--- config.mk ---
export PLATFORM = asap7
export DESIGN_NAME = mult4_seq
export DESIGN_NICKNAME = d
export VERILOG_FILES = /design/src/rtl/mult_pkg.sv /design/src/rtl/mult4_seq_rip.sv /design/src/rtl/mult4_seq.sv
export SDC_FILE = /design/constraint.sdc
export NUM_CORES = 1
export LEC_CHECK = 0
export BUFFER_PORTS_ARGS = -buffer_cell BUFx2_ASAP7_75t_R
export CORE_MARGIN = 0.75
export CORE_UTILIZATION = 51
export CORNER = TC
export DETAILED_ROUTE_END_ITERATION = 6
export PLACE_DENSITY_LB_ADDON = 0.15
export SYNTH_ARGS = -nofsm -noshare
export SYNTH_HDL_FRONTEND = slang
export SYNTH_SLANG_ARGS = --single-unit
export TNS_END_PERCENT = 5
--- constraint.sdc ---
# times in ps, capacitances in fF
create_clock -name clk -period 430 [get_ports clk]
set_input_delay 0 -clock clk [delete_from_list [all_inputs] [get_ports clk]]
set_output_delay 0 -clock clk [all_outputs]
set_load 5 [all_outputs]
--- src/rtl/mult_pkg.sv ---
// Shared definitions for the sequential 4x4 multiplier.
//   OP_W      : operand width, fixed by the ripple-carry adder
//   PROD_W    : product width
//   ITER_LAST : iteration counter value of the final shift-and-add step
//   st_t      : control FSM states
package mult_pkg;

    localparam int          OP_W      = 4;
    localparam int          PROD_W    = 8;
    localparam logic [1:0]  ITER_LAST = 2'd3;

    typedef enum logic [1:0] {
        IDLE = 2'd0,
        RUN  = 2'd1,
        DONE = 2'd2
    } st_t;

endpackage

--- src/rtl/mult4_seq_rip.sv ---
// rip: 4-bit ripple-carry adder, the multiplier's only arithmetic element.
// Ports:
//   s    out 4 : sum a + b + cin (low 4 bits)
//   cout out 1 : carry out of bit 3
//   a    in  4 : addend
//   b    in  4 : addend
//   cin  in  1 : carry in
module rip
    import mult_pkg::*;
(
    output logic [OP_W-1:0] s,
    output logic            cout,
    input  logic [OP_W-1:0] a,
    input  logic [OP_W-1:0] b,
    input  logic            cin
);

    // Carries kept as separate nets so the chain is not one self-feeding vector.
    logic w_c1;
    logic w_c2;
    logic w_c3;

    assign s[0]  = a[0] ^ b[0] ^ cin;
    assign w_c1  = (a[0] & b[0]) | (cin  & (a[0] ^ b[0]));
    assign s[1]  = a[1] ^ b[1] ^ w_c1;
    assign w_c2  = (a[1] & b[1]) | (w_c1 & (a[1] ^ b[1]));
    assign s[2]  = a[2] ^ b[2] ^ w_c2;
    assign w_c3  = (a[2] & b[2]) | (w_c2 & (a[2] ^ b[2]));
    assign s[3]  = a[3] ^ b[3] ^ w_c3;
    assign cout  = (a[3] & b[3]) | (w_c3 & (a[3] ^ b[3]));

endmodule

--- src/rtl/mult4_seq.sv ---
// mult4_seq: sequential 4x4 unsigned shift-and-add multiplier.
// One product every 5 cycles: accept edge, four add/shift iterations,
// then a one-cycle DONE state.
// Ports:
//   clk   in  1 : clock, rising edge
//   rst_n in  1 : synchronous active-low reset
//   start in  1 : request; honoured only in IDLE or DONE
//   a     in  4 : multiplicand, captured on accepted start
//   b     in  4 : multiplier, captured on accepted start
//   busy  out 1 : high while iterating (RUN)
//   done  out 1 : one-cycle completion pulse (DONE)
//   p     out 8 : product, updated only on DONE entry or reset
module mult4_seq
    import mult_pkg::*;
(
    input  logic              clk,
    input  logic              rst_n,
    input  logic              start,
    input  logic [OP_W-1:0]   a,
    input  logic [OP_W-1:0]   b,
    output logic              busy,
    output logic              done,
    output logic [PROD_W-1:0] p
);

    st_t               r_state;
    logic              r_busy;
    logic              r_done;
    logic [OP_W-1:0]   r_m;
    logic [OP_W-1:0]   r_hi;
    logic [OP_W-1:0]   r_lo;
    logic [1:0]        r_cnt;
    logic [PROD_W-1:0] r_p;

    logic [OP_W-1:0]   w_addend;
    logic [OP_W-1:0]   w_sum;
    logic              w_carry;

    // Add the multiplicand into the high half only when the current
    // multiplier bit (lo[0]) is set.
    assign w_addend = r_lo[0] ? r_m : '0;

    rip u_rip (
        .s    (w_sum),
        .cout (w_carry),
        .a    (r_hi),
        .b    (w_addend),
        .cin  (1'b0)
    );

    always_ff @(posedge clk) begin
        if (!rst_n) begin
            r_state <= IDLE;
            r_busy  <= 1'b0;
            r_done  <= 1'b0;
            r_m     <= '0;
            r_hi    <= '0;
            r_lo    <= '0;
            r_cnt   <= '0;
            r_p     <= '0;
        end else begin
            case (r_state)
                IDLE, DONE: begin
                    r_done <= 1'b0;
                    if (start) begin
                        r_m     <= a;
                        r_lo    <= b;
                        r_hi    <= '0;
                        r_cnt   <= '0;
                        r_state <= RUN;
                        r_busy  <= 1'b1;
                    end else begin
                        r_state <= IDLE;
                        r_busy  <= 1'b0;
                    end
                end
                RUN: begin
                    // Shift {carry, sum, lo} right by one: the sum's LSB
                    // becomes a finished product bit in lo.
                    r_hi  <= {w_carry, w_sum[OP_W-1:1]};
                    r_lo  <= {w_sum[0], r_lo[OP_W-1:1]};
                    r_cnt <= r_cnt + 2'd1;
                    if (r_cnt == ITER_LAST) begin
                        // Capture the post-shift {hi,lo} directly, since
                        // the registers themselves update on this same edge.
                        r_p     <= {w_carry, w_sum[OP_W-1:1], w_sum[0], r_lo[OP_W-1:1]};
                        r_state <= DONE;
                        r_busy  <= 1'b0;
                        r_done  <= 1'b1;
                    end
                end
                default: begin
                    r_state <= IDLE;
                    r_busy  <= 1'b0;
                    r_done  <= 1'b0;
                end
            endcase
        end
    end

    assign busy = r_busy;
    assign done = r_done;
    assign p    = r_p;

endmodule

--- asap7_excerpts/config.mk ---
# Excerpt of asap7/config.mk
# A value set with ?= is a default, which the design's own settings replace.
export DONT_USE_CELLS          = *x1p*_ASAP7* *xp*_ASAP7*
export DONT_USE_CELLS          += SDF* ICG*
export MIN_ROUTING_LAYER       ?= M2
export MIN_CLK_ROUTING_LAYER   ?= M4
export MAX_ROUTING_LAYER       ?= M7
--- asap7_excerpts/tech.lef ---
# Excerpt of asap7/lef/asap7_tech_1x_201209.lef
LAYER M2
  TYPE ROUTING ;
  DIRECTION HORIZONTAL ;
  WIDTH 0.018 ;
  PITCH 0.045 0.036 ;
END M2
LAYER M3
  TYPE ROUTING ;
  DIRECTION VERTICAL ;
  PITCH 0.036 ;
  WIDTH 0.018 ;
END M3
LAYER M4
  TYPE ROUTING ;
  DIRECTION HORIZONTAL ;
  PITCH 0.048 ;
  WIDTH 0.024 ;
END M4
LAYER M5
  TYPE ROUTING ;
  DIRECTION VERTICAL ;
  PITCH 0.048 ;
  WIDTH 0.024 ;
END M5
LAYER M6
  TYPE ROUTING ;
  DIRECTION HORIZONTAL ;
  PITCH 0.064 ;
  WIDTH 0.032 ;
END M6
LAYER M7
  TYPE ROUTING ;
  DIRECTION VERTICAL ;
  PITCH 0.064 ;
  WIDTH 0.032 ;
  TYPE ROUTING ;
  DIRECTION VERTICAL ;
END M7
# Excerpt of asap7/lef/asap7sc7p5t_28_R_1x_220121a.lef
SITE asap7sc7p5t
  CLASS CORE ;
  SIZE 0.054 BY 0.270 ;
END asap7sc7p5t
--- asap7_excerpts/setRC.tcl ---
# Excerpt of asap7/setRC.tcl
# kohm/um and fF/um, for estimates until the routed wires are extracted.
set_layer_rc -layer M2 -resistance 4.62311E-02 -capacitance 1.84542E-01
set_layer_rc -layer M3 -resistance 3.63251E-02 -capacitance 1.53955E-01
set_layer_rc -layer M4 -resistance 2.03083E-02 -capacitance 1.89434E-01
set_layer_rc -layer M5 -resistance 1.93005E-02 -capacitance 1.71593E-01
set_layer_rc -layer M6 -resistance 1.18619E-02 -capacitance 1.76146E-01
set_layer_rc -layer M7 -resistance 1.25311E-02 -capacitance 1.47030E-01
set_wire_rc -signal -resistance 3.23151E-02 -capacitance 1.73323E-01
set_wire_rc -clock -resistance 5.13971E-02 -capacitance 1.44549E-01
--- asap7_excerpts/cells.lib ---
/* An excerpt, not the whole library; the values are those that the flow read. Cells: for some kinds
   of gate, the type with the most instances after synthesis of the first run. Some cells of the
   worst setup path after layout of the first run are included. Delay tables are given for some arcs
   of that path, cut to the rows and columns near its slews and loads. Where several tables fit an
   arc's edges, the slowest sets its delay; tables that set no delay on this path are left out.
   Units and nominal conditions, the same in each file, are given once. Other cells, attributes and
   tables are omitted. */
/* asap7/lib/NLDM/asap7sc7p5t_INVBUF_RVT_TT_nldm_220122.lib.gz */
library (asap7sc7p5t_INVBUF_RVT_TT_nldm_211120) {
  delay_model : table_lookup;
  capacitive_load_unit (1,ff);
  leakage_power_unit : "1pW";
  time_unit : "1ps";
  voltage_unit : "1V";
  nom_temperature : 25;
  nom_voltage : 0.7;
  operating_conditions (PVT_0P7V_25C) {
    process : 1;
    temperature : 25;
    voltage : 0.7;
  }
  lu_table_template (delay_template_7x7_x1) {
    variable_1 : input_net_transition;
    variable_2 : total_output_net_capacitance;
  }
  cell (INVx1_ASAP7_75t_R) {
    area : 0.04374;
    leakage_power () {
      value : 51.1588;
    }
    pin (Y) {
      direction : output;
      function : "!A";
      timing () {
        related_pin : "A";
        timing_sense : negative_unate;
        timing_type : combinational;
        cell_rise (delay_template_7x7_x1) {
          index_1 ("10, 20, 40");
          index_2 ("0.72, 1.44, 2.88, 5.76");
          values ( \
            "8.69936, 11.6159, 17.3129, 28.738", \
            "11.5932, 15.2686, 21.1646, 32.4575", \
            "15.6899, 20.6986, 28.2361, 39.9619" \
          );
        }
      }
    }
    pin (A) {
      direction : input;
      capacitance : 0.619928;
    }
  }
}
/* asap7/lib/NLDM/asap7sc7p5t_OA_RVT_TT_nldm_211120.lib.gz */
library (asap7sc7p5t_OA_RVT_TT_nldm_211120) {
  lu_table_template (delay_template_7x7_x1) {
    variable_1 : input_net_transition;
    variable_2 : total_output_net_capacitance;
  }
  cell (OA211x2_ASAP7_75t_R) {
    area : 0.11664;
    leakage_power () {
      value : 158.446;
    }
    pin (Y) {
      direction : output;
      function : "(A1 * B * C) + (A2 * B * C)";
      timing () {
        related_pin : "B";
        timing_sense : positive_unate;
        timing_type : combinational;
        when : "(A1 * A2 * C)";
        cell_fall (delay_template_7x7_x1) {
          index_1 ("10, 20, 40");
          index_2 ("1.44, 2.88");
          values ( \
            "36.8354, 40.8781", \
            "40.1358, 44.159", \
            "47.7278, 51.6978" \
          );
        }
      }
    }
    pin (A1) {
      direction : input;
      capacitance : 0.488092;
    }
    pin (A2) {
      direction : input;
      capacitance : 0.516908;
    }
    pin (B) {
      direction : input;
      capacitance : 0.393812;
    }
    pin (C) {
      direction : input;
      capacitance : 0.404454;
    }
  }
}
/* asap7/lib/NLDM/asap7sc7p5t_SEQ_RVT_TT_nldm_220123.lib */
library (asap7sc7p5t_SEQ_RVT_TT_nldm_220123) {
  lu_table_template (delay_template_7x7) {
    variable_1 : input_net_transition;
    variable_2 : total_output_net_capacitance;
  }
  cell (DFFHQNx1_ASAP7_75t_R) {
    area : 0.2916;
    leakage_power () {
      value : 229.737;
    }
    pin (QN) {
      direction : output;
      function : "IQN";
      timing () {
        related_pin : "CLK";
        timing_sense : non_unate;
        timing_type : rising_edge;
        cell_fall (delay_template_7x7) {
          index_1 ("40, 80, 160");
          index_2 ("2.88, 5.76");
          values ( \
            "69.5821, 82.014", \
            "77.3232, 89.7627", \
            "87.7537, 100.194" \
          );
        }
      }
    }
    pin (CLK) {
      direction : input;
      capacitance : 0.474736;
    }
    pin (D) {
      direction : input;
      capacitance : 0.558822;
    }
    ff (IQN,IQNN) {
      clocked_on : "CLK";
      next_state : "!D";
    }
  }
}
/* asap7/lib/NLDM/asap7sc7p5t_SIMPLE_RVT_TT_nldm_211120.lib.gz */
library (asap7sc7p5t_SIMPLE_RVT_TT_nldm_211120) {
  lu_table_template (delay_template_7x7_x1) {
    variable_1 : input_net_transition;
    variable_2 : total_output_net_capacitance;
  }
  cell (AND3x1_ASAP7_75t_R) {
    area : 0.08748;
    leakage_power () {
      value : 100.76;
    }
    pin (Y) {
      direction : output;
      function : "(A * B * C)";
    }
    pin (A) {
      direction : input;
      capacitance : 0.589755;
    }
    pin (B) {
      direction : input;
      capacitance : 0.553015;
    }
    pin (C) {
      direction : input;
      capacitance : 0.55229;
    }
  }
  cell (FAx1_ASAP7_75t_R) {
    area : 0.20412;
    pin (CON) {
      direction : output;
      function : "(!A * !B) + (!A * !CI) + (!B * !CI)";
    }
    pin (SN) {
      direction : output;
      function : "(A * B * !CI) + (A * !B * CI) + (!A * B * CI) + (!A * !B * !CI)";
      timing () {
        related_pin : "CON";
        timing_sense : negative_unate;
        timing_type : combinational_fall;
        when : "(A * B * !CI)";
        cell_fall (delay_template_7x7_x1) {
          index_1 ("20, 40, 80, 160");
          index_2 ("0.72, 1.44");
          values ( \
            "14.0135, 17.6039", \
            "18.2866, 23.1746", \
            "23.8213, 30.5483", \
            "30.8099, 39.9598" \
          );
        }
      }
    }
    pin (A) {
      direction : input;
      capacitance : 1.82696;
    }
    pin (B) {
      direction : input;
      capacitance : 1.99671;
    }
    pin (CI) {
      direction : input;
      capacitance : 1.49446;
    }
  }
  cell (OR3x1_ASAP7_75t_R) {
    area : 0.08748;
    pin (Y) {
      direction : output;
      function : "(A) + (B) + (C)";
      timing () {
        related_pin : "A";
        timing_sense : positive_unate;
        timing_type : combinational;
        cell_fall (delay_template_7x7_x1) {
          index_1 ("40, 80");
          index_2 ("0.72, 1.44");
          values ( \
            "35.1281, 38.7962", \
            "43.2963, 47.0516" \
          );
        }
      }
    }
    pin (A) {
      direction : input;
      capacitance : 0.591509;
    }
    pin (B) {
      direction : input;
      capacitance : 0.553062;
    }
    pin (C) {
      direction : input;
      capacitance : 0.553348;
    }
  }
  cell (OR4x1_ASAP7_75t_R) {
    area : 0.10206;
    leakage_power () {
      value : 88.8269;
    }
    pin (Y) {
      direction : output;
      function : "(A) + (B) + (C) + (D)";
      timing () {
        related_pin : "B";
        timing_sense : positive_unate;
        timing_type : combinational;
        cell_fall (delay_template_7x7_x1) {
          index_1 ("20, 40, 80");
          index_2 ("0.72, 1.44");
          values ( \
            "37.5363, 41.6042", \
            "42.1769, 46.2311", \
            "49.3899, 53.6617" \
          );
        }
      }
    }
    pin (A) {
      direction : input;
      capacitance : 0.596175;
    }
    pin (B) {
      direction : input;
      capacitance : 0.551855;
    }
    pin (C) {
      direction : input;
      capacitance : 0.547777;
    }
    pin (D) {
      direction : input;
      capacitance : 0.567232;
    }
  }
}
**Word-level counts from Yosys, hierarchy flattened**

Index checks and enable logic that the tools add are counted.

- Equality and inequality tests: 5
- Shift-type cells: 0
- Div/mod/pow operators: 0
- Add/subtract/negate cells: 1
- Mux-type cells: 13
- Reduce and logical (&&, ||, !) cells: 7
- Multipliers: 0
- Bitwise logic cells: 17
- Order comparisons: 0

Operator list:

| cell | number |
|---|---|
| one-hot mux 4 bit (2 select lines) | 2 |
| two-way mux 4 bit | 3 |
| one-hot mux 2 bit (2 select lines) | 2 |
| AND reduction 2 bit | 4 |
| bitwise AND 1 bit | 7 |
| bitwise XOR 1 bit | 7 |
| equality test 2 bit, second input constant | 2 |
| two-way mux 2 bit | 2 |
| inequality test 2 bit, second input constant | 2 |
| two-way mux 1 bit | 3 |
| bitwise OR 1 bit | 3 |
| adder 2 x 1 -> 2 bit, second input constant | 1 |
| equality test 2 x 1 -> 1 bit, second input constant | 1 |
| logical NOT 2 bit | 1 |
| one-hot mux 1 bit (2 select lines) | 1 |
| nonzero test 2 bit | 1 |
| OR reduction 2 bit | 1 |

- Output and inout port bits: 10
- Bits in writable memories: 0
- Input port bits: 11
- ROM bits: 0
- Bits in latches: 0
- Word-level logic and storage cells: 51
- Memories: 0
- Register bits: 26

**Logic depth before layout (Yosys ltp)**

Gate-level depths: netlist of the first run.

- Depth after elaboration: 9
- Gate-level depth with buffers: 9
- Mapped depth without buffers: 8

**Modules after synthesis**

A second synthesis of the first run with hierarchy kept.

- Cell total of the unflattened synthesis: 137
- Area total of the unflattened synthesis: 17.686 um^2

Modules (own cells, without submodules):

| module | area an instance (um^2) | instances | cells an instance | sequential area each (um^2) |
|---|---|---|---|---|
| mult4_seq | 16.286 | 1 | 125 | 7.290 |
| rip | 1.400 | 1 | 12 | 0.000 |

**Worst setup path before layout of the first run**

OpenSTA, ideal clock, no wires.

- Path type: register to register
- Start point: register r_lo[0]
- End point: register r_p[6], in the netlist p[6]
- Buffers on the path: 1
- Required time: 423.2 ps
- Clock period less this slack: 318.6 ps
- Library setup time: 6.8 ps
- Path slack: 111.4 ps
- Arrival: 311.8 ps
- Cell stages (with the launch flop): 10
- Cell sequence: DFFHQNx1 BUFx2 OR3x1 INVx1 FAx1 INVx1 FAx1 FAx1 OR4x1 OA211x2

- Word-level cells in the longest chain between the ends: 7
- Elaborated cells between the ends (all ways): 12

Ends and longest elaborated chain:

| item | line | source |
|---|---|---|
| start: declaration | mult4_seq.sv:31 | `logic [OP_W-1:0] r_lo;` |
| start signal: assignment | mult4_seq.sv:81 | `r_lo <= {w_sum[0], r_lo[OP_W-1:1]};` |
| two-way mux 4 bit * | mult4_seq.sv:41 | `assign w_addend = r_lo[0] ? r_m : '0;` |
| bitwise AND 1 bit / bitwise XOR 1 bit (equally long branches) | mult4_seq_rip.sv:24, mult4_seq_rip.sv:26 |  |
| bitwise AND 1 bit | mult4_seq_rip.sv:26 | `assign w_c2 = (a[1] & b[1]) \| (w_c1 & (a[1] ^ b[1]));` |
| bitwise OR 1 bit | mult4_seq_rip.sv:26 |  |
| bitwise AND 1 bit | mult4_seq_rip.sv:28 | `assign w_c3 = (a[2] & b[2]) \| (w_c2 & (a[2] ^ b[2]));` |
| bitwise OR 1 bit | mult4_seq_rip.sv:28 |  |
| bitwise XOR 1 bit * | mult4_seq_rip.sv:29 | `assign s[3] = a[3] ^ b[3] ^ w_c3;` |
| net u_rip.s[3] | mult4_seq_rip.sv:11 | `output logic [OP_W-1:0] s,` |
| end signal: assignment | mult4_seq.sv:86 | `r_p <= {w_carry, w_sum[OP_W-1:1], w_sum[0], r_lo[OP_W-1:1]};` |
| end: declaration | mult4_seq.sv:33 | `logic [PROD_W-1:0] r_p;` |

Mark *: on every way through the listed nets, which the timed path passes. The rest lies on a longest branch.
A chain may end at the register's enable or synchronous reset.

**Final worst setup path of the first run**

Ends and elaborated chain as after synthesis.

**The excerpt's cells in the synthesized netlist of the first run**

Instances and area:

| cell type | number | area of all instances (um^2) |
|---|---|---|
| DFFHQNx1 | 25 | 7.290 |
| INVx1 | 22 | 0.962 |
| OA211x2 | 19 | 2.216 |
| AND3x1 | 9 | 0.787 |
| OR4x1 | 7 | 0.714 |
| FAx1 | 3 | 0.612 |
| OR3x1 | 2 | 0.175 |
| other types (17) | 48 | 4.695 |
| total | 135 | 17.452 |

**Worst setup path after layout of the first run, arc by arc**

With extracted wires. A load is pins plus wire; the timer also models wire resistance, so a delay can differ from the table's value at that load.

- Path type: register to register
- Clock arrival at the launching flip-flop: 49.9 ps

Arcs:

| cell type | pins | edge in and out | wire delay to the input (ps) | input slew (ps) | fanout | load (fF) | cell delay (ps) |
|---|---|---|---|---|---|---|---|
| DFFHQNx1 | CLK to QN | rise to fall | 0.0 | 41.2 | 6 | 5.47 | 80.6 |
| OR3x1 | A to Y | fall to fall | 0.6 | 53.3 | 2 | 1.28 | 40.7 |
| INVx1 | A to Y | fall to rise | 0.1 | 16.8 | 1 | 2.03 | 16.4 |
| FAx1 | B to CON | rise to fall | 0.1 | 22.1 | 1 | 0.65 | 20.7 |
| INVx1 | A to Y | fall to rise | 0.0 | 25.2 | 1 | 1.53 | 17.0 |
| FAx1 | CI to CON | rise to fall | 0.1 | 19.9 | 1 | 2.06 | 26.8 |
| FAx1 | B to CON | fall to rise | 0.1 | 40.8 | 2 | 1.33 | 36.7 |
| FAx1 | CON to SN | rise to fall | 0.0 | 46.3 | 2 | 1.20 | 22.6 |
| OR4x1 | B to Y | fall to fall | 0.1 | 40.3 | 1 | 0.46 | 40.8 |
| OA211x2 | B to Y | fall to fall | 0.0 | 12.8 | 1 | 0.62 | 35.5 |

- Arrival: 388.9 ps
- Required time: 481.9 ps
- Path slack: 93.1 ps

==> results.md, run 1 <==
* Outcome: finished clean
* Yosys reg bits at 25
* Lkg Pwr at 19.1 nW
* Vias per Instance at 6.23
* Vias at 1302
* Ratio of cells with drive above 1 in the final layout at 0.497
* Reg clk slew, reported paths at 41 ps
* Fmax achieved at 2970 MHz
* Max Cap Viol at 0
* Average size of a mapped cell at 0.129 um2
* Placed cell areas at 19.4 um2
* Commonest cells after routing, fill and taps aside: 41 x BUFx2, 25 x DFFHQNx1, 22 x INVx1
* Vias in the first global route at 1212
* Initial DRC Count at 29
* CTS root buf: BUFx2
* CP most frequent cell: FAx1
* WS Path Type: flip-flop to flip-flop
* Ant. Diodes at 0
* Die width at 7.35 um
* Max clock buf depth at 2
* Top cells by area, synth: DFFHQNx1 42%, OA211x2 13%, OA21x2 7.0%, INVx1 5.5%, AND3x1 4.5%
* Syn Std Cell Area at 17.5 um2
* Cells after synthesis at 135
* Util after Layout at 0.633
* Post-CTS Resized at 0
* First-pass GRT wire length at 526 um
* CTS buffer count at 3
* Total GRT Usage at 0.0797
* CP arrival at 389 ps
* CP endpoint kind: flip-flop
* Worst Slack Setup Final at 93.1 ps
* Hold slack at 7.80 ps
* Final nets at 182
* GRT overflow at 0
* Syn Nets at 149
* DRT Pass-1 Iters at 2
* Setup violations, final at 0
* Setup_tns at 0 ps
* Largest delay contributor family on the critical path: adder cells
* CTS Sinks at 25
* Crit path buf inv count at 2
* Synth warn at 1
* Clock skew at 4.22 ps
* Initial Utilization at 0.528
* Worst-path cell chain: OR3x1 > INVx1 > FAx1 > INVx1 > FAx1 > FAx1 > OR4x1 > OA211x2
* Slew @ Worst Pin at 104 ps
* H-tree levels at 1
* Leading area contributor after synthesis: DFFHQNx1
* Slew Viols, Final at 0
* Cell with the largest stage delay on the worst path: DFFHQNx1
* I/O Pins at 21
* CTS tree: built
* Finished Cell Area at 20.9 um2
* PortBufs at 20
* Hold WC Path Type: input pin to flip-flop
* Period utilisation layout at 0.784
* Slowest cell delay on critical path at 81 ps
* Commonest non-fill, non-tap cell in the layout: BUFx2
* Final min period at 337 ps
* RSZ-0062 raised after global routing: no
* Sequential fraction of the synthesis area at 0.418
* P per Cell Area at 5810 nW/um2
* Post-route ant nets at 0
* Slew HR at 0.674
* Synth cell types at 24
* Fin. Hold Viols at 0
* Peak VDD IR at 0.00372 V
* Pre-CTS setup slack at 94.8 ps
* Total Wirelength at 310 um
* Syn-to-layout area delta at 19.9%
* Largest net degree at the start of global routing at 26
* Worst setup SP type: flip-flop
* Clk Latency, worst-skew pair at 51 ps
* GP Congestion at 0.498
* Required time of the critical path at 482 ps
* Die Ht at 7.35 um
* Routed len/inst at 1.48 um
* DIE AREA at 54.0 um2
* Residual DRC at 0
* CORE AREA at 33.1 um2
* Site Rows at 21
* Top-area cell type share of the netlist area at 0.418
* Max Fanout on Critical Path at 6
* DP HPWL at 203 um
==> final cells by class <==
type | count | area [um2]
fill | 178 | 12.1
clock buffer | 4 | 0.292
sequential | 25 | 7.29
inverter | 24 | 1.08
timing repair buffer | 38 | 2.78
multi-input combinational | 76 | 8.25
tap | 42 | 1.22
==> worst min-delay path, delay by kind of cell <==
kind	cells	cell delay, ps
AO/OA/AOI/OAI	1	29
buffers and inverters	3	48
==> flip-flops by register name, indices dropped and copies added, names as in the netlist <==
register,cells
r_lo,4
done,1
p,8
r_cnt,2
r_hi,4
r_state,2
r_m,4
==> worst paths after layout <==
| path | cells after the start | start | slack (ps) | to |
|---|---|---|---|---|
| min | 4 | a[0] | 8 | r_m[0] |
| min reg2reg | 2 | done | 66 | done |
| max | 8 | r_lo[0] | 93 | p[6] |
| max reg2reg | 8 | r_lo[0] | 93 | p[6] |
==> through the flow <==
| stage | total power (W) | std cells |
|---|---|---|
| 3_5_place_dp | 0.0000918 | 188 |
| 2_1_floorplan | 0.0000894 | 135 |
| 4_1_cts | 0.000122 | 209 |
| 5_1_grt | 0.000125 | 209 |
| 3_3_place_gp | 0.0000917 | 188 |
| 6_report | 0.000122 | 209 |
==> cells by family after synthesis <==
kind of cell / Yosys count / share of synthesized area
AND/OR/NAND/NOR: 33 / 0.175
adder cells (fa/ha/maj): 3 / 0.0351
AO/OA/AOI/OAI: 40 / 0.262
flip-flops: 25 / 0.418
buffers and inverters: 34 / 0.109
==> metal layers <==
layer | wire length (um) | GRT usage | up-vias
M7 | 0 | 0 | -
M6 | 0 | 0 | 0
M5 | 8 | 0.0324 | 0
M4 | 35 | 0.0300 | 14
M3 | 140 | 0.143 | 77
M2 | 125 | 0.188 | 687
M1 | - | - | 524
==> timing repair <==
action                    CTS  global route
hold buffers               17             0
setup buffers               0             0
hold endpoints to repair   16             0
==> cell usage after synthesis <==
cell	instances
OAI21x1	1
BUFx2	7
AO32x1	4
AO21x1	1
DFFHQNx1	25
NAND2x1	4
AND3x1	9
AND2x2	4
BUFx3	2
OR4x1	7
AOI21x1	1
INVx1	22
NAND2x2	1
OR2x2	2
OA21x2	12
INVx2	2
BUFx6f	1
OA211x2	19
OR3x1	2
FAx1	3
NOR2x1	3
AND4x1	1
OA31x2	1
AO22x1	1
==> where the power goes <==
part           internal (W)  leakage, nW  switching [W]
clock            0.00000953        0.273      0.0000206
combinational    0.00000917         13.3     0.00000908
sequential        0.0000712         5.53     0.00000197
(Power assumes the default switching activity.)
==> run 2, diff against run 1 <==
- clock period: 430 -> 330 ps (I/O delays scaled with it)
==> run 2 against run 1 <==
Sequential share of layout area decreased by 0.71 points. Wire length decreased by 1.6%. Final area increased by 2.1%. Power increased by 31%. First-iteration DRC count decreased by 17%. Maximum frequency increased by 8.3%. Core utilization increased by 1.3 points. Via count increased by 0.31%. Hold slack improved by 0.81 ps. Non-clock buffer count increased by 5. Clock power increased by 27%. Die area unchanged. Largest cell class unchanged. Highest routed layer unchanged.
==> results.md, run 2 (synthesized netlist as in run 1, its figures left out) <==
* Outcome: finished clean
* Reg2Reg Capture Point: p[6]
* Period utilisation layout at 0.943
* Die Ht at 7.35 um
* Worst setup SP type: flip-flop
* Required time of the critical path at 384 ps
* DIE AREA at 54.0 um2
* Max reg flops at 8
* Ratio of cells with drive above 1 in the final layout at 0.512
* Final min period at 311 ps
* Site Rows at 21
* Residual DRC at 0
* HP Start: a[2]
* CTS tree: built
* Pre-CTS setup slack at 9.24 ps
* CTS root buf: BUFx2
* Worst-path cell chain: OR3x1 > INVx1 > FAx1 > INVx1 > FAx1 > FAx1 > OR4x1 > OA211x2
* CORE AREA at 33.1 um2
* Max Fanout on Critical Path at 2
* Post-CTS Resized at 0
* Vias per Instance at 6.10
* CTS buffer count at 3
* CP most frequent cell: FAx1
* Peak VDD IR at 0.00460 V
* Initial Utilization at 0.528
* DRT Pass-1 Iters at 4
* Vias at 1306
* Clock skew at 4.40 ps
* Total GRT Usage at 0.0790
* DP HPWL at 213 um
* GP Congestion at 0.496
* Die width at 7.35 um
* Psw at 0.0000407 W
* Commonest cells after routing, fill and taps aside: 41 x BUFx2, 25 x DFFHQNx1, 22 x INVx1
* Worst Slack Setup Final at 18.9 ps
* Setup violations, final at 0
* P per Cell Area at 7450 nW/um2
* Cell with the largest stage delay on the worst path: DFFHQNx1
* Reg clk slew, reported paths at 41 ps
* Slew @ Worst Pin at 103 ps
* Vias in the first global route at 1235
* I/O Pins at 21
* Slew Viols, Final at 0
* Internal power at 0.000118 W
* Worst R2R Setup Slack at 19 ps
* Clk Latency, worst-skew pair at 49 ps
* R2R cell count at 8
* Fmax achieved at 3210 MHz
* # fillers at 169
* Setup_tns at 0 ps
* GRT overflow at 0
* WS Path Type: flip-flop to flip-flop
* CP arrival at 365 ps
* Fin. Hold Viols at 0
* Initial DRC Count at 24
* Max clock buf depth at 2
* Reg2reg start: r_hi[0]
* Hold WC Path Type: input pin to flip-flop
* Final nets at 187
* Reg power frac at 0.601
* Slew HR at 0.678
* Lkg Pwr at 19.9 nW
* Post-route ant nets at 0
* RSZ-0062 raised after global routing: no
* CTS Sinks at 25
* Slowest cell delay on critical path at 62 ps
* Comb pwr share at 0.157
* Clk pwr share at 0.242
* H-tree levels at 1
* Largest net degree at the start of global routing at 26
* Switch share at 0.256
* Hold path depth at 4
* First-pass GRT wire length at 525 um
* Commonest non-fill, non-tap cell in the layout: BUFx2
* Total Wirelength at 305 um
* Ant. Diodes at 0
* Max Cap Viol at 0
* PortBufs at 20
* WHS Endpoint: r_m[2]
* CP endpoint kind: flip-flop
* Syn-to-layout area delta at 22.4%
* Routed len/inst at 1.43 um
## run 2: cell count changes in the layout (fill, tap and decap cells not counted), sizes merged
cell and delta:
BUF +5
## run 2: how the worst max path moves through the flow
| stage | startpoint | endpoint | cells after the start |
|---|---|---|---|
| after CTS | r_lo[0] | p[6] | 8 |
| final | r_hi[0] | p[6] | 8 |
| after floorplan | r_lo[0] | p[6] | 9 |
| after global placement | r_lo[0] | p[6] | 8 |
| after global routing | r_hi[0] | p[6] | 8 |
| after detailed placement | r_lo[0] | p[6] | 8 |
## run 2: per-stage QoR
stage,cell area [um2],hold slack [ps],utilization,power (W),std cells
after floorplan,17.5,19.4,-,0.000116,135
after global placement,19.7,35.6,0.597,0.000121,192
after detailed placement,19.7,35.8,0.597,0.000121,192
after CTS,21.3,8.25,0.643,0.000160,213
after global routing,21.4,6.44,0.646,0.000164,214
final,21.4,8.60,0.646,0.000159,214
## run 2: area by class of cell
type | count | area [um2] | share of cell area
inverters | 24 | 1.08 | 0.0505
multi-input cells | 76 | 8.25 | 0.386
flip-flops and latches | 25 | 7.29 | 0.341
repair buffers | 43 | 3.22 | 0.151
well taps | 42 | 1.22 | 0.0573
clock buffers | 4 | 0.292 | 0.0137
## run 2: per-layer routing
layer	track usage	routed length, um	vias to the layer above
M1	-	-	534
M6	0	0	0
M5	0.0213	5	0
M4	0.0300	28	10
M2	0.192	133	697
M3	0.144	137	65
M7	0	0	-
## run 2: power by group through the flow
| stage | Combinational (W) | Clock [W] | Sequential, W |
|---|---|---|---|
| 3_5_place_dp | 0.0000210 | 0 | 0.0000998 |
| 4_1_cts | 0.0000245 | 0.0000395 | 0.0000957 |
| 6_report | 0.0000250 | 0.0000385 | 0.0000955 |
| 3_3_place_gp | 0.0000209 | 0 | 0.0000998 |
| 2_1_floorplan | 0.0000173 | 0 | 0.0000992 |
| 5_1_grt | 0.0000264 | 0.0000415 | 0.0000958 |
## run 2: what timing repair did
item / CTS / global route
setup buffers: 0 / 1
endpoints found under the hold margin: 16 / 0
hold buffers: 17 / 0
endpoints found under the setup margin: 0 / 1
## run 2: critical path, delay by kind of cell (launching register included)
kind | cells | cell delay (ps)
adders and majority gates | 3 | 107
and+or+nand+nor | 2 | 78
DFF | 1 | 62
AOI/OAI and AO/OA | 1 | 36
buffers and inverters | 2 | 33
==> run 3, diff against run 2 <==
- CORE_UTILIZATION: 51 -> 56
- CTS_CLUSTER_DIAMETER: not set -> 50
==> run 3 against run 2 <==
Setup slack better by 0.059 ps. Sequential cell count unchanged. Power is 7.2% higher. Core utilization rose by 7.3 points. Count of clock-buffer cells in the layout unchanged. Critical path depth stayed put. Clock skew is 1.8 ps higher. First-iteration DRC count rose by 8.3%. Maximum frequency about the same. Global-route usage is 0.13 points higher. Non-clock buffer count up 2.
==> results.md, run 3 (synthesized netlist as in run 1, its figures left out) <==
* Hold path depth at 4
* Lkg Pwr at 20.4 nW
* Slew Viols, Final at 0
* Total GRT Usage at 0.0803
* WHS Endpoint: r_m[2]
* Post-CTS Resized at 0
* Finished Cell Area at 21.6 um2
* Syn-to-layout area delta at 23.7%
* H-tree levels at 1
* First-pass GRT wire length at 521 um
* Max Fanout on Critical Path at 2
* Peak VDD IR at 0.00393 V
* Final nets at 189
* Site Rows at 20
* Residual DRC at 0
* # fillers at 147
* Multi-input gate area at 8.25 um2
* Max Cap Viol at 0
* Largest net degree at the start of global routing at 26
* CP arrival at 365 ps
* Reg2reg start: r_lo[0]
* Fmax achieved at 3210 MHz
* GR Layer Usage M2 at 0.195
* Period utilisation layout at 0.943
* Vias per Instance at 6.36
* Commonest cells after routing, fill and taps aside: 41 x BUFx2, 25 x DFFHQNx1, 22 x INVx1
* M2 wire length at 122 um
* RSZ-0062 raised after global routing: no
* Post-route ant nets at 0
* Initial DRC Count at 26
* Reg2Reg Capture Point: p[6]
* Slew HR at 0.702
* GP Congestion at 0.507
* CTS buffer count at 3
* CTS Sinks at 25
* Final min period at 311 ps
* Worst setup SP type: flip-flop
* P per Cell Area at 7900 nW/um2
* Cell with the largest stage delay on the worst path: DFFHQNx1
* HP Start: a[2]
* Global Route M3 Usage at 0.145
* CP most frequent cell: FAx1
* Die width at 7.08 um
* Ratio of cells with drive above 1 in the final layout at 0.517
* Setup violations, final at 0
* PortBufs at 20
* Clock skew at 6.17 ps
* DP HPWL at 209 um
* CTS root buf: BUFx2
* Worst R2R Setup Slack at 19 ps
* Routed len/inst at 1.42 um
* GR Util M4 at 0.0252
* Slowest cell delay on critical path at 62 ps
* Vias at 1362
* Grt peak-use layer: M2
* Placed cell areas at 19.8 um2
* CTS tree: built
* DR WL M3 at 142 um
* Commonest non-fill, non-tap cell in the layout: BUFx2
* I/O Pins at 21
* DIE AREA at 50.2 um2
* Slew @ Worst Pin at 95.4 ps
* Total Wirelength at 303 um
* R2R cell count at 8
* FF/Latch Area at 7.29 um2
* Max clock buf depth at 2
* Ant. Diodes at 0
* Die Ht at 7.08 um
* Initial Utilization at 0.581
* GRT overflow at 0
* Worst-path cell chain: OR3x1 > INVx1 > FAx1 > INVx1 > FAx1 > FAx1 > OR4x1 > OA211x2
* Max reg flops at 8
* CP endpoint kind: flip-flop
* Outcome: finished clean
* CORE AREA at 30.0 um2
* DRT Pass-1 Iters at 2
* Reg clk slew, reported paths at 41 ps
* Hold WC Path Type: input pin to flip-flop
* Clk Latency, worst-skew pair at 52 ps
* WS Path Type: flip-flop to flip-flop
* Setup_tns at 0 ps
* Required time of the critical path at 384 ps
* Fin. Hold Viols at 0
* Vias in the first global route at 1256
* Routed wl M4 at 29 um
-- run 3: area by class of cell --
class / instances / share of cell area
inverters: 24 / 0.0500
multi-input cells: 76 / 0.382
flip-flops and latches: 25 / 0.338
repair buffers: 45 / 0.157
well taps: 40 / 0.0540
clock buffers: 4 / 0.0196
-- run 3: worst max-delay path by stage --
stage,slack (ps),from,cells past startpoint,endpoint
detailed placement,9,r_lo[0],8,p[6]
CTS,5,r_lo[0],8,p[6]
floorplan,11,r_lo[0],9,p[6]
global placement,15,r_lo[0],8,p[6]
finish,19,r_lo[0],8,p[6]
global route,5,r_m[0],8,p[6]
-- run 3: where the power goes --
group	total, W	switching [W]	internal, W	leakage (nW)
logic	0.0000251	0.0000117	0.0000134	14.4
clock network	0.0000497	0.0000275	0.0000221	0.512
registers	0.0000957	0.00000298	0.0000927	5.53
-- run 3: timing repair --
action	CTS	global route
hold buffers	18	0
setup buffers	0	1
endpoints found under the setup margin	0	1
hold endpoints to repair	16	0
-- run 3: routing by layer --
metal  vias up  part of all wire
M3          76              0.47
M1         538                 -
M6           0                 0
M4          12             0.096
M5           0             0.026
M2         736              0.40
M7           -                 0
-- run 3: worst max-delay path, delay by kind of cell (launching register included) --
kind	cells	cell delay, ps
adders and majority gates	3	108
AOI/OAI and AO/OA	1	35
and+or+nand+nor	2	76
buffers and inverters	2	34
DFF	1	62
-- run 3: metrics by stage --
| stage | std cells | setup WS [ps] | hold slack [ps] | util | power (W) |
|---|---|---|---|---|---|
| global placement | 191 | 15.1 | 35.7 | 0.658 | 0.000121 |
| global route | 214 | 5.01 | 5.04 | 0.719 | 0.000175 |
| finish | 214 | 18.9 | 8.54 | 0.719 | 0.000170 |
| detailed placement | 191 | 8.57 | 35.9 | 0.658 | 0.000121 |
| floorplan | 135 | 11.4 | 19.4 | - | 0.000116 |
| CTS | 213 | 5.46 | 6.91 | 0.716 | 0.000171 |
